==> src/rtl/switch_conditioner.sv <==
// Synchronizes, debounces and frame-latches active-low switch inputs, with press/release strobes.
// Optional per-channel auto-repeat on held presses is enabled by defining SWITCH_CONDITIONER_REPEAT_EN.
module switch_conditioner #(
  parameter int NUM_SW          = 3,
  parameter int DEBOUNCE_CYCLES = 31500,
  parameter int CNT_W           = 15,
  parameter int REPEAT_DELAY    = 20,
  parameter int REPEAT_RATE     = 6
) (
  input  logic              clk,
  input  logic              reset,
  input  logic              vsync,
  input  logic [NUM_SW-1:0] sw_n,
  output logic [NUM_SW-1:0] sw_n_clean,
  output logic [NUM_SW-1:0] frame_sw_n,
  output logic [NUM_SW-1:0] press,
  output logic [NUM_SW-1:0] release_strobe
);

  typedef enum logic [1:0] {UP, PEND_DN, DN, PEND_UP} state_t;

  localparam logic [CNT_W-1:0] ACCEPT = CNT_W'(DEBOUNCE_CYCLES - 1);
  localparam logic [CNT_W-1:0] ONE    = CNT_W'(1);

  logic [NUM_SW-1:0] sync_a;
  logic [NUM_SW-1:0] sync_s;
  logic              vsync_d;
  logic              rise;

  assign rise = vsync & ~vsync_d;

  // Frame latch samples the clean level as it stood before this edge's debouncer update.
  always_ff @(posedge clk or negedge reset) begin
    if (!reset) begin
      sync_a     <= '1;
      sync_s     <= '1;
      vsync_d    <= 1'b0;
      frame_sw_n <= '1;
    end else begin
      sync_a  <= sw_n;
      sync_s  <= sync_a;
      vsync_d <= vsync;
      if (rise) begin
        frame_sw_n <= sw_n_clean;
      end
    end
  end

  for (genvar i = 0; i < NUM_SW; i++) begin : g_ch
    state_t           state;
    logic [CNT_W-1:0] cnt;
    logic             clean_q;
    logic             press_q;
    logic             rel_q;
    logic             s;

    assign s                 = sync_s[i];
    assign sw_n_clean[i]     = clean_q;
    assign press[i]          = press_q;
    assign release_strobe[i] = rel_q;

`ifdef SWITCH_CONDITIONER_REPEAT_EN
    localparam logic [7:0] RPT_DELAY  = 8'(REPEAT_DELAY);
    localparam logic [7:0] RPT_RELOAD = 8'(REPEAT_DELAY - REPEAT_RATE);
    logic [7:0] fcnt;

    // Repeats are only generated while the channel stays in DN, so they cannot meet a release.
    always_ff @(posedge clk or negedge reset) begin
      if (!reset) begin
        state   <= UP;
        cnt     <= '0;
        clean_q <= 1'b1;
        press_q <= 1'b0;
        rel_q   <= 1'b0;
        fcnt    <= '0;
      end else begin
        press_q <= 1'b0;
        rel_q   <= 1'b0;
        case (state)
          UP: begin
            if (!s) begin
              state <= PEND_DN;
              cnt   <= ONE;
            end else begin
              cnt <= '0;
            end
          end
          PEND_DN: begin
            if (s) begin
              state <= UP;
              cnt   <= '0;
            end else if (cnt == ACCEPT) begin
              state   <= DN;
              cnt     <= '0;
              clean_q <= 1'b0;
              press_q <= 1'b1;
              fcnt    <= '0;
            end else begin
              cnt <= cnt + ONE;
            end
          end
          DN: begin
            if (s) begin
              state <= PEND_UP;
              cnt   <= ONE;
              fcnt  <= '0;
            end else begin
              cnt <= '0;
              if (rise) begin
                if (fcnt + 8'd1 == RPT_DELAY) begin
                  press_q <= 1'b1;
                  fcnt    <= RPT_RELOAD;
                end else begin
                  fcnt <= fcnt + 8'd1;
                end
              end
            end
          end
          PEND_UP: begin
            if (!s) begin
              state <= DN;
              cnt   <= '0;
            end else if (cnt == ACCEPT) begin
              state   <= UP;
              cnt     <= '0;
              clean_q <= 1'b1;
              rel_q   <= 1'b1;
            end else begin
              cnt <= cnt + ONE;
            end
          end
          default: state <= UP;
        endcase
      end
    end
`else
    // Acceptance at DEBOUNCE_CYCLES-1 keeps the counter from ever wrapping.
    always_ff @(posedge clk or negedge reset) begin
      if (!reset) begin
        state   <= UP;
        cnt     <= '0;
        clean_q <= 1'b1;
        press_q <= 1'b0;
        rel_q   <= 1'b0;
      end else begin
        press_q <= 1'b0;
        rel_q   <= 1'b0;
        case (state)
          UP: begin
            if (!s) begin
              state <= PEND_DN;
              cnt   <= ONE;
            end else begin
              cnt <= '0;
            end
          end
          PEND_DN: begin
            if (s) begin
              state <= UP;
              cnt   <= '0;
            end else if (cnt == ACCEPT) begin
              state   <= DN;
              cnt     <= '0;
              clean_q <= 1'b0;
              press_q <= 1'b1;
            end else begin
              cnt <= cnt + ONE;
            end
          end
          DN: begin
            if (s) begin
              state <= PEND_UP;
              cnt   <= ONE;
            end else begin
              cnt <= '0;
            end
          end
          PEND_UP: begin
            if (!s) begin
              state <= DN;
              cnt   <= '0;
            end else if (cnt == ACCEPT) begin
              state   <= UP;
              cnt     <= '0;
              clean_q <= 1'b1;
              rel_q   <= 1'b1;
            end else begin
              cnt <= cnt + ONE;
            end
          end
          default: state <= UP;
        endcase
      end
    end
`endif
  end

endmodule

==> config.mk <==
export PLATFORM = ihp-sg13g2
export DESIGN_NAME = switch_conditioner
export DESIGN_NICKNAME = d
export VERILOG_FILES = /design/src/rtl/switch_conditioner.sv
export SDC_FILE = /design/constraint.sdc
export NUM_CORES = 1
export LEC_CHECK = 0
export BUFFER_PORTS_ARGS = -buffer_cell sg13g2_buf_2
export CORE_MARGIN = 20
export CORE_UTILIZATION = 40
export CTS_CLUSTER_SIZE = 8
export DETAILED_ROUTE_END_ITERATION = 6
export GPL_TIMING_DRIVEN = 1
export PLACE_DENSITY = 0.64
export RECOVER_POWER = 50
export SYNTH_ARGS = -nofsm -noshare
export SYNTH_HDL_FRONTEND = slang
export SYNTH_SLANG_ARGS = --single-unit
export TNS_END_PERCENT = 10
==> constraint.sdc <==
create_clock -name clk -period 2 [get_ports clk]
set_clock_uncertainty 0.1 [all_clocks]
set_input_delay 0.4 -clock clk [delete_from_list [all_inputs] [get_ports clk]]
set_output_delay 0.4 -clock clk [all_outputs]
set_load 0.05 [all_outputs]
==> impl_metrics.ini, run 1 <==
[run_status]
run_status = complete, but fails checks
violations = fanout limit

[cells_and_area]
fill_cells = 778
multi_input_area_mm2 = 0.00207
regArea_mm2 = 0.00343
area_growth_syn_to_layout_pct = 10.2
drive_gt1_share_pct = 9.94
antenna_cells = 0
nets = 350

[setup_path]
cp.required_ns = 2.10
worstSetupPathType = flop to flop
crit_path_end = g_ch[1].cnt[11]
crit_path_start = g_ch[1].cnt[11]
r2r_slack_ns = 0.70
startpoint_type = flop
critPathMaxStageDelay_ns = 0.31
crit_slowest_cell = o21ai_1
end_kind = flop
crit_fanout = 8
path_cells = nand3_1 > or4_1 > or2_1 > o21ai_1 > nor2_1
cp_num_cells = 5
worstPathArrival_ns = 1.40
crit-reg2reg-launch = g_ch[1].cnt[11]
cp_num_buf_inv = 0
timing.rr.end = g_ch[1].cnt[11]
path_delay_family = simple AND/OR/NAND/NOR gates
r2r_cells = 5

[synth]
yosys.area.top_type = dfrbpq_1
synth_cell_types = 27
synthCells = 309
synth_flop_cell = dfrbpq_1
yosys.cell_count.top_type = dfrbpq_1
synth.area.top_cells = dfrbpq_1 (60%), xor2_1 (7.1%), nor2_1 (5.7%)
yosysWarnings = 1
syn_nets = 315
ys_seq_elements = 70
syn_area_per_cell_um2 = 18.6
ys_top_cells_by_count = dfrbpq_1 (70), nor2_1 (45), xor2_1 (28)
synth.top_cell.area_share_pct = 59.8
yosysSeqAreaShare_pct = 59.8
netlist_area_mm2 = 0.00573

[placement]
io_buffers = 17
gp_congestion = 0.473
place_hpwl_mm = 5.54

[timing]
rsz0062_at_grt = false
final.period_utilization_pct = 65.2
finalHoldViolations = 0
worst_slew_pin_slew_ns = 0.363
setup_tns_ns = 0
finalSetupViolations = 0
drv_slew = 0
slew_headroom_pct = 85.5
drv_fanout = 1
post-route-min-period_ns = 1.30
fmax_mhz = 766

[floorplan]
fp.dieW_um = 160
taps = 0
dieHeight_um = 160
initial_core_util_pct = 42.3
rows = 30
dieArea_mm2 = 0.0255
io_pins = 18
core-area_mm2 = 0.0136

[power]
p_per_area_mw_per_mm2 = 468
finalPower_mw = 2.96
switching_power_mw = 0.422
p_int_mw = 2.53
ir_worst_vdd_v = 0.00508
power_frac_comb_pct = 1.6
seq_power_share_pct = 64.7
leakage_nw = 484
pwr-share-clk_pct = 33.6
switching_share_pct = 14.3

[drt]
vias = 2068
ant_nets = 0
via_per_inst = 5.88
first_pass_iters = 4
avgRoutedWirePerCell_um = 21.5
drc = 0
totalWireLength_mm = 7.56
dr.first_iter.drc_count = 136

[cts]
cts_tree = done
cts.path.max_buffers = 2
postCtsSetupBuffers = 0
cts_hold_buf = 0
clock_latency_ns = 0.33
ctsHtreeMaxLevel = 4
cts_root_buffer = buf_4
cts_buffers = 17
clkTransAtPathRegs_ns = 0.03
clkSinkCount = 70
cts_resized = 0

[run]
drv_cap = 0

[global_route]
antenna_found_initial = 0
gr-usage-all-layers_pct = 4.39
grt_pass1_wl_mm = 12.9
grt_max_degree = 17
grt_pass1_vias = 2182
grt-ovfl-total = 0

[min_path]
hp-class = input port to flop
[worst min path at each step]
stage / from / end / slack, ns / cells past startpoint
2_1_floorplan: sync_a[0] / sync_s[0] / 0.08 / 0
3_3_place_gp: sync_a[0] / sync_s[0] / 0.08 / 0
3_5_place_dp: sync_a[2] / sync_s[2] / 0.08 / 0
4_1_cts: vsync / vsync_d / 0.05 / 1
5_1_grt: vsync / vsync_d / 0.04 / 1
6_report: vsync / vsync_d / 0.06 / 1
[worst register-to-register path: stages, from the launching register on]
cell and delay, ns:
dfrbpq_1 0.21, nand3_1 0.12, or4_1 0.19, or2_1 0.13, o21ai_1 0.31, nor2_1 0.11
[registers in the layout, indices dropped and copies added, names as in the netlist]
register / count
g_ch.cnt: 45
sync_a: 3
g_ch.rel_q: 3
vsync_d: 1
g_ch.clean_q: 3
g_ch.state: 6
g_ch.press_q: 3
sync_s: 3
frame_sw_n: 3
[area by class of cell]
type	instances	share of cell area, %
repair buffers	29	3.73
flip-flops and latches	70	54.3
clock buffers	17	6.21
multi-input cells	202	32.8
clock inverters	10	0.862
inverters	24	2.07
[placed cells by master (no fill, tap or decap), drive strengths merged]
master / netlist / final
dfrbpq: 70 / 70
buf: 13 / 46
nor2: 45 / 45
inv: 24 / 34
xor2: 28 / 28
nand2: 26 / 26
nand3: 16 / 16
xnor2: 16 / 16
nand4: 14 / 14
o21ai: 10 / 10
nor3: 8 / 8
and3: 6 / 6
nor4: 6 / 6
and2: 6 / 6
nand2b: 5 / 5
a21oi: 4 / 4
and4: 4 / 4
or4: 2 / 2
nand3b: 2 / 2
or2: 1 / 1
nor2b: 1 / 1
a21o: 1 / 1
a22oi: 1 / 1
[metal layers]
layer   wire length, um  track usage [%]  up-vias  part of all wire (%)
Metal1                -                -     1154                     -
Metal2             4220             10.7      904                    56
Metal3             3300             7.24       10                    44
Metal4               33                0        0                  0.44
Metal5                0                0        -                     0
[cells by family after synthesis]
logic type	Yosys count	share of synthesized area [%]
AOI/OAI and AO/OA	16	2.63
xor gates and xnor gates	44	11.1
buffers and inverters	37	4.02
DFF	70	59.8
and+or+nand+nor	142	22.4
[per-stage QoR]
stage | util, % | setup WS (ns) | instance area (um^2) | std cells | hold WS [ns]
2_1_floorplan | - | 0.818 | 5730 | 309 | 0.0836
3_3_place_gp | 43.4 | 0.726 | 5880 | 325 | 0.0845
3_5_place_dp | 43.4 | 0.685 | 5880 | 325 | 0.0842
4_1_cts | 46.7 | 0.676 | 6330 | 352 | 0.0497
5_1_grt | 46.6 | 0.558 | 6320 | 352 | 0.0386
6_report | 46.6 | 0.695 | 6320 | 352 | 0.0643
[power groups by stage]
| stage | Combinational, mW | Clock, mW | Sequential [mW] |
|---|---|---|---|
| 6_report | 0.0481 | 0.995 | 1.91 |
| 5_1_grt | 0.0562 | 1.08 | 1.91 |
| 4_1_cts | 0.0511 | 1.02 | 1.91 |
| 3_5_place_dp | 0.0502 | 0 | 1.93 |
| 3_3_place_gp | 0.0507 | 0 | 1.93 |
| 2_1_floorplan | 0.0196 | 0 | 1.93 |
Note: power is estimated with default switching activity, not from simulation.
==> run 2, diff against run 1 <==
- ABC_AREA: default -> 1
- clock period: 2 -> 1.24 ns (I/O delays scaled with it)
==> impl_metrics.ini, run 2 <==
[placement]
place_ws_ns = -0.00411
place_hpwl_mm = 6.01
io_buffers = 17
dp.cells = 377
gp_congestion = 0.465

[setup_path]
startpoint_type = flop
crit_path_end = g_ch[2].cnt[13]
timing.rr.end = g_ch[2].cnt[13]
crit_path_start = g_ch[2].cnt[1]
crit-reg2reg-launch = g_ch[2].cnt[1]
cp.required_ns = 1.36
worstPathArrival_ns = 1.47
crit_fanout = 5
r2r_cells = 8
worstSetupPathType = flop to flop
r2r_slack_ns = -0.10
end_kind = flop

[drt]
vias = 2314
avgRoutedWirePerCell_um = 20.0
ant_nets = 0
totalWireLength_mm = 8.44
first_pass_iters = 4
dr.first_iter.drc_count = 73
drc = 0
via_per_inst = 5.47

[floorplan]
io_pins = 18
rows = 30
core-area_mm2 = 0.0133
initial_core_util_pct = 41.9
fp.dieW_um = 158
dieHeight_um = 158
taps = 0
dieArea_mm2 = 0.0250

[timing]
drv_fanout = 1
worst_slew_pin_slew_ns = 0.225
final.period_utilization_pct = 108
post-route-min-period_ns = 1.34
slew_headroom_pct = 91.0
drv_slew = 0
rsz0062_at_grt = true
finalSetupViolations = 5
fmax_mhz = 745
fin_ws_ns = -0.103
finalHoldViolations = 0

[cells_and_area]
reg.largest.list = g_ch.cnt: 45 flops, g_ch.state: 6 flops
nets = 421
drive_gt1_share_pct = 18.4
layout_commonest_cell = dfrbpq_1
area_growth_syn_to_layout_pct = 19.1
instances_no_fill = 423
final_cell_mix = dfrbpq_1 (63), inv_1 (62), nor2_1 (55)
top_register = g_ch.cnt
largest_reg_flops = 45
antenna_cells = 0

[synth]
yosys.cell_count.top_type = dfrbpq_1
synth_compound_area_share_pct = 3.08
yosys-mux-area-fraction_pct = 0.324
synth_flop_cell = dfrbpq_1
yosysSeqAreaShare_pct = 61.3
yosys.area.top_type = dfrbpq_1
synth_xor_area_share_pct = 0.260
synth_simple_gate_area_share_pct = 28.4
synth.top_cell.area_share_pct = 61.3
netlist_area_mm2 = 0.00559
synthCells = 337
syn_area_per_cell_um2 = 16.6
syn_nets = 343
yosysWarnings = 1
synth_comb_area_leader = simple AND/OR/NAND/NOR gates
synth_cell_types = 22
synth.area.top_cells = dfrbpq_1 (61%), nor2_1 (7.8%), nor3_1 (6.3%)
ys_top_cells_by_count = dfrbpq_1 (70), nor2_1 (60), inv_1 (56)
ys_seq_elements = 70

[global_route]
gr-usage-all-layers_pct = 4.92
grt-ovfl-total = 0
grt_pass1_vias = 2350
grt_pass1_wl_mm = 13.8
grt_max_degree = 17
antenna_found_initial = 0

[min_path]
hp-class = input port to async pin

[cts]
clock_latency_ns = 0.33
clkTransAtPathRegs_ns = 0.03
cts_tree = done
clkSinkCount = 70
ctsHtreeMaxLevel = 4
cts_root_buffer = buf_4
cts_buffers = 17
cts.path.max_buffers = 2

[run_status]
violations = fanout limit, setup timing
run_status = complete, but fails checks

[run]
drv_cap = 0

[power]
ir_worst_vdd_v = 0.0154
p_per_area_mw_per_mm2 = 721
leakage_nw = 446
run 2: cell types whose count changed in the layout (fill, tap and decap cells not counted), moves of 10 or more:
cell and delta:
xor2_1 -28, nor2_1 +10, buf_1 +32, inv_1 +28
xnor2_1 -15, nor3_1 +29
run 2: through the flow:
step / hold WS [ns] / util, % / total power, mW / instance area (um^2) / setup TNS, ns
after CTS: 0.0151 / 48.9 / 4.83 / 6520 / -0.0889
after global placement: 0.0838 / 44.5 / 3.20 / 5930 / 0
after detailed placement: 0.0842 / 44.5 / 3.20 / 5930 / -0.00601
after global routing: 0.0697 / 49.9 / 4.94 / 6660 / -1.47
final: 0.0673 / 49.9 / 4.80 / 6660 / -0.274
after floorplan: 0.0836 / - / 3.14 / 5590 / -0.209
run 2: critical path: stages (launching register included):
cell	delay, ns
dfrbpq_2	0.19
nand3_1	0.12
nor3_2	0.10
nand4_1	0.17
nor3_2	0.21
nand3_1	0.16
buf_1	0.10
nand2_1	0.03
nor2_1	0.03
run 2: area by class of cell:
cell class,instances,area (um^2)
clock buffers,17,392
clock inverters,10,54.4
fillers,782,6680
inverters,56,312
multi-input cells,202,1900
flip-flops and latches,70,3440
repair buffers,68,561
run 2: kinds of logic after synthesis:
kind of cell | after synthesis
compound gates | 19
flops | 70
buf+inv | 65
xor+xnor | 1
simple gates | 181
mux | 1
run 2: timing repair:
| item | CTS | global route |
|---|---|---|
| pin swaps | 5 | 11 |
| setup buffers | 8 | 7 |
| setup endpoints to repair | 8 | 35 |
| resized for setup | 6 | 28 |
| hold endpoints to repair | 4 | 0 |
| hold buffers | 4 | 0 |
run 2: worst min path at each step:
stage                           end  depth (start not counted)
floorplan                 sync_s[0]                          0
global placement          sync_s[2]                          0
detailed placement        sync_s[2]                          0
CTS                 g_ch[0].press_q                          1
global route        g_ch[0].press_q                          1
finish              g_ch[0].press_q                          1
run 2: power by group:
group / internal, mW / switching [mW] / total [mW]
clock network: 0.995 / 0.626 / 1.62
logic: 0.0319 / 0.0639 / 0.0959
registers: 3.07 / 0.0101 / 3.08
total: 4.10 / 0.700 / 4.80
run 2: routing by layer:
metal	GRT usage (%)	vias to the layer above	wire length, um
Metal1	-	1299	-
Metal2	12.5	1002	4870
Metal3	7.74	13	3530
Metal4	0	0	33
Metal5	0	-	0
==> run 3, diff against run 2 <==
- CORE_MARGIN: 20 -> 17
==> impl_metrics.ini, run 3 (same netlist as run 2, synthesis figures left out) <==
[drt]
totalWireLength_mm = 8.01
dr.first_iter.drc_count = 119
first_pass_iters = 4
drc = 0
ant_nets = 0
avgRoutedWirePerCell_um = 19.2
vias = 2287
via_per_inst = 5.48

[cells_and_area]
reg.largest.list = g_ch.cnt: 45 flops, g_ch.state: 6 flops
drive_gt1_share_pct = 16.1
top_register = g_ch.cnt
area_growth_syn_to_layout_pct = 17.6
layout_commonest_cell = dfrbpq_1
instances_no_fill = 417
antenna_cells = 0
fill_cells = 780
largest_reg_flops = 45
nets = 415
final_cell_mix = dfrbpq_1 (66), inv_1 (65), nor2_1 (57)

[cts]
cts_buffers = 17
cts_tree = done
clock_latency_ns = 0.34
clkSinkCount = 70
ctsHtreeMaxLevel = 4
cts.path.max_buffers = 2
cts_root_buffer = buf_4
clkTransAtPathRegs_ns = 0.03

[timing]
holdWs_ns = 0.0923
rsz0062_at_grt = true
finalHoldViolations = 0
slew_headroom_pct = 90.3
finalSetupViolations = 0
final.period_utilization_pct = 99.1
drv_slew = 0
fmax_mhz = 814
post-route-min-period_ns = 1.23
drv_fanout = 1
worst_slew_pin_slew_ns = 0.242

[run_status]
violations = fanout limit
run_status = complete, but fails checks

[placement]
gp_congestion = 0.473
dp.cells = 381
io_buffers = 17
place_hpwl_mm = 5.96

[min_path]
hp-class = flop to flop

[run]
drv_cap = 0

[power]
leakage_nw = 453
p_int_mw = 4.10
switching_power_mw = 0.682
ir_worst_vdd_v = 0.00687
p_per_area_mw_per_mm2 = 727
pwr-share-clk_pct = 33.6
power_frac_comb_pct = 2.0
switching_share_pct = 14.3
seq_power_share_pct = 64.5

[global_route]
antenna_found_initial = 0
gr-usage-all-layers_pct = 5.16
grt_pass1_wl_mm = 13.8
grt-ovfl-total = 0
grt_max_degree = 17
grt_pass1_vias = 2413

[setup_path]
startpoint_type = flop
r2r_slack_ns = 0.01
end_kind = flop
worstPathArrival_ns = 1.35
crit_fanout = 5
worstSetupPathType = flop to flop
cp.required_ns = 1.36

[floorplan]
initial_core_util_pct = 41.9
fp.dieW_um = 152
rows = 30
dieArea_mm2 = 0.0232
core-area_mm2 = 0.0133
taps = 0
io_pins = 18
dieHeight_um = 152
## run 3: changes by cell type in the layout (fill, tap and decap cells not counted), moves of 2 or more
cell,before,now
dfrbpq_2,7,4
buf_1,47,40
inv_2,4,1
dfrbpq_1,63,66
inv_1,62,65
nor2_2,7,5
nor2_1,55,57
## run 3: power by group through the flow
stage / clock network, mW / logic (mW) / registers [mW]
finish: 1.60 / 0.0944 / 3.08
global route: 1.75 / 0.108 / 3.08
CTS: 1.65 / 0.106 / 3.08
detailed placement: 0 / 0.0974 / 3.11
global placement: 0 / 0.0961 / 3.11
floorplan: 0 / 0.0300 / 3.11
## run 3: final cells by class
cell class | instances | area [um^2] | area share, %
repair buffers | 62 | 519 | 7.89
flip-flops and latches | 70 | 3440 | 52.3
clock inverters | 10 | 54.4 | 0.828
inverters | 56 | 307 | 4.66
clock buffers | 17 | 392 | 5.96
multi-input cells | 202 | 1870 | 28.4
## run 3: final timing paths
check	start	endpoint	cells after the start
worst max-delay path	g_ch[0].cnt[1]	g_ch[0].cnt[13]	8
worst min register to register	sync_a[1]	sync_s[1]	0
max in group asynchronous	reset	sync_a[1]	3
worst min-delay path	sync_a[1]	sync_s[1]	0
min in group asynchronous	reset	g_ch[0].press_q	1
worst max register to register	g_ch[0].cnt[1]	g_ch[0].cnt[13]	8
## run 3: metal layers
metal | up-vias | track usage, % | wire length (um)
Metal3 | 10 | 8.00 | 3490
Metal5 | - | 0 | 0
Metal4 | 0 | 0 | 26
Metal1 | 1285 | - | -
Metal2 | 992 | 13.3 | 4490
## run 3: repair_timing
action / 4_1_cts / 5_1_grt
setup buffers: 6 / 2
pin swaps: 3 / 4
hold buffers: 4 / 0
gates resized for setup: 5 / 18
setup endpoints to repair: 4 / 26
endpoints found under the hold margin: 4 / 0
## run 3: worst max-delay path: stages (launching register included)
cell and delay (ns):
dfrbpq_1 0.19, nand3_1 0.12, nor3_2 0.10, nand4_1 0.15, nor3_2 0.18, nand2_2 0.09
nor2b_2 0.08, nor2_2 0.05, nor2_2 0.05
## run 3: through the flow
stage / power [mW] / area (um^2) / setup slack, ns / TNS (ns) / util [%]
2_1_floorplan: 3.14 / 5590 / -0.0508 / -0.209 / -
3_3_place_gp: 3.20 / 6000 / 0.00676 / 0 / 45.0
3_5_place_dp: 3.21 / 6000 / -0.0222 / -0.0471 / 45.0
4_1_cts: 4.84 / 6560 / -0.0142 / -0.0299 / 49.2
5_1_grt: 4.94 / 6570 / -0.116 / -1.23 / 49.3
6_report: 4.78 / 6570 / 0.0111 / 0 / 49.3
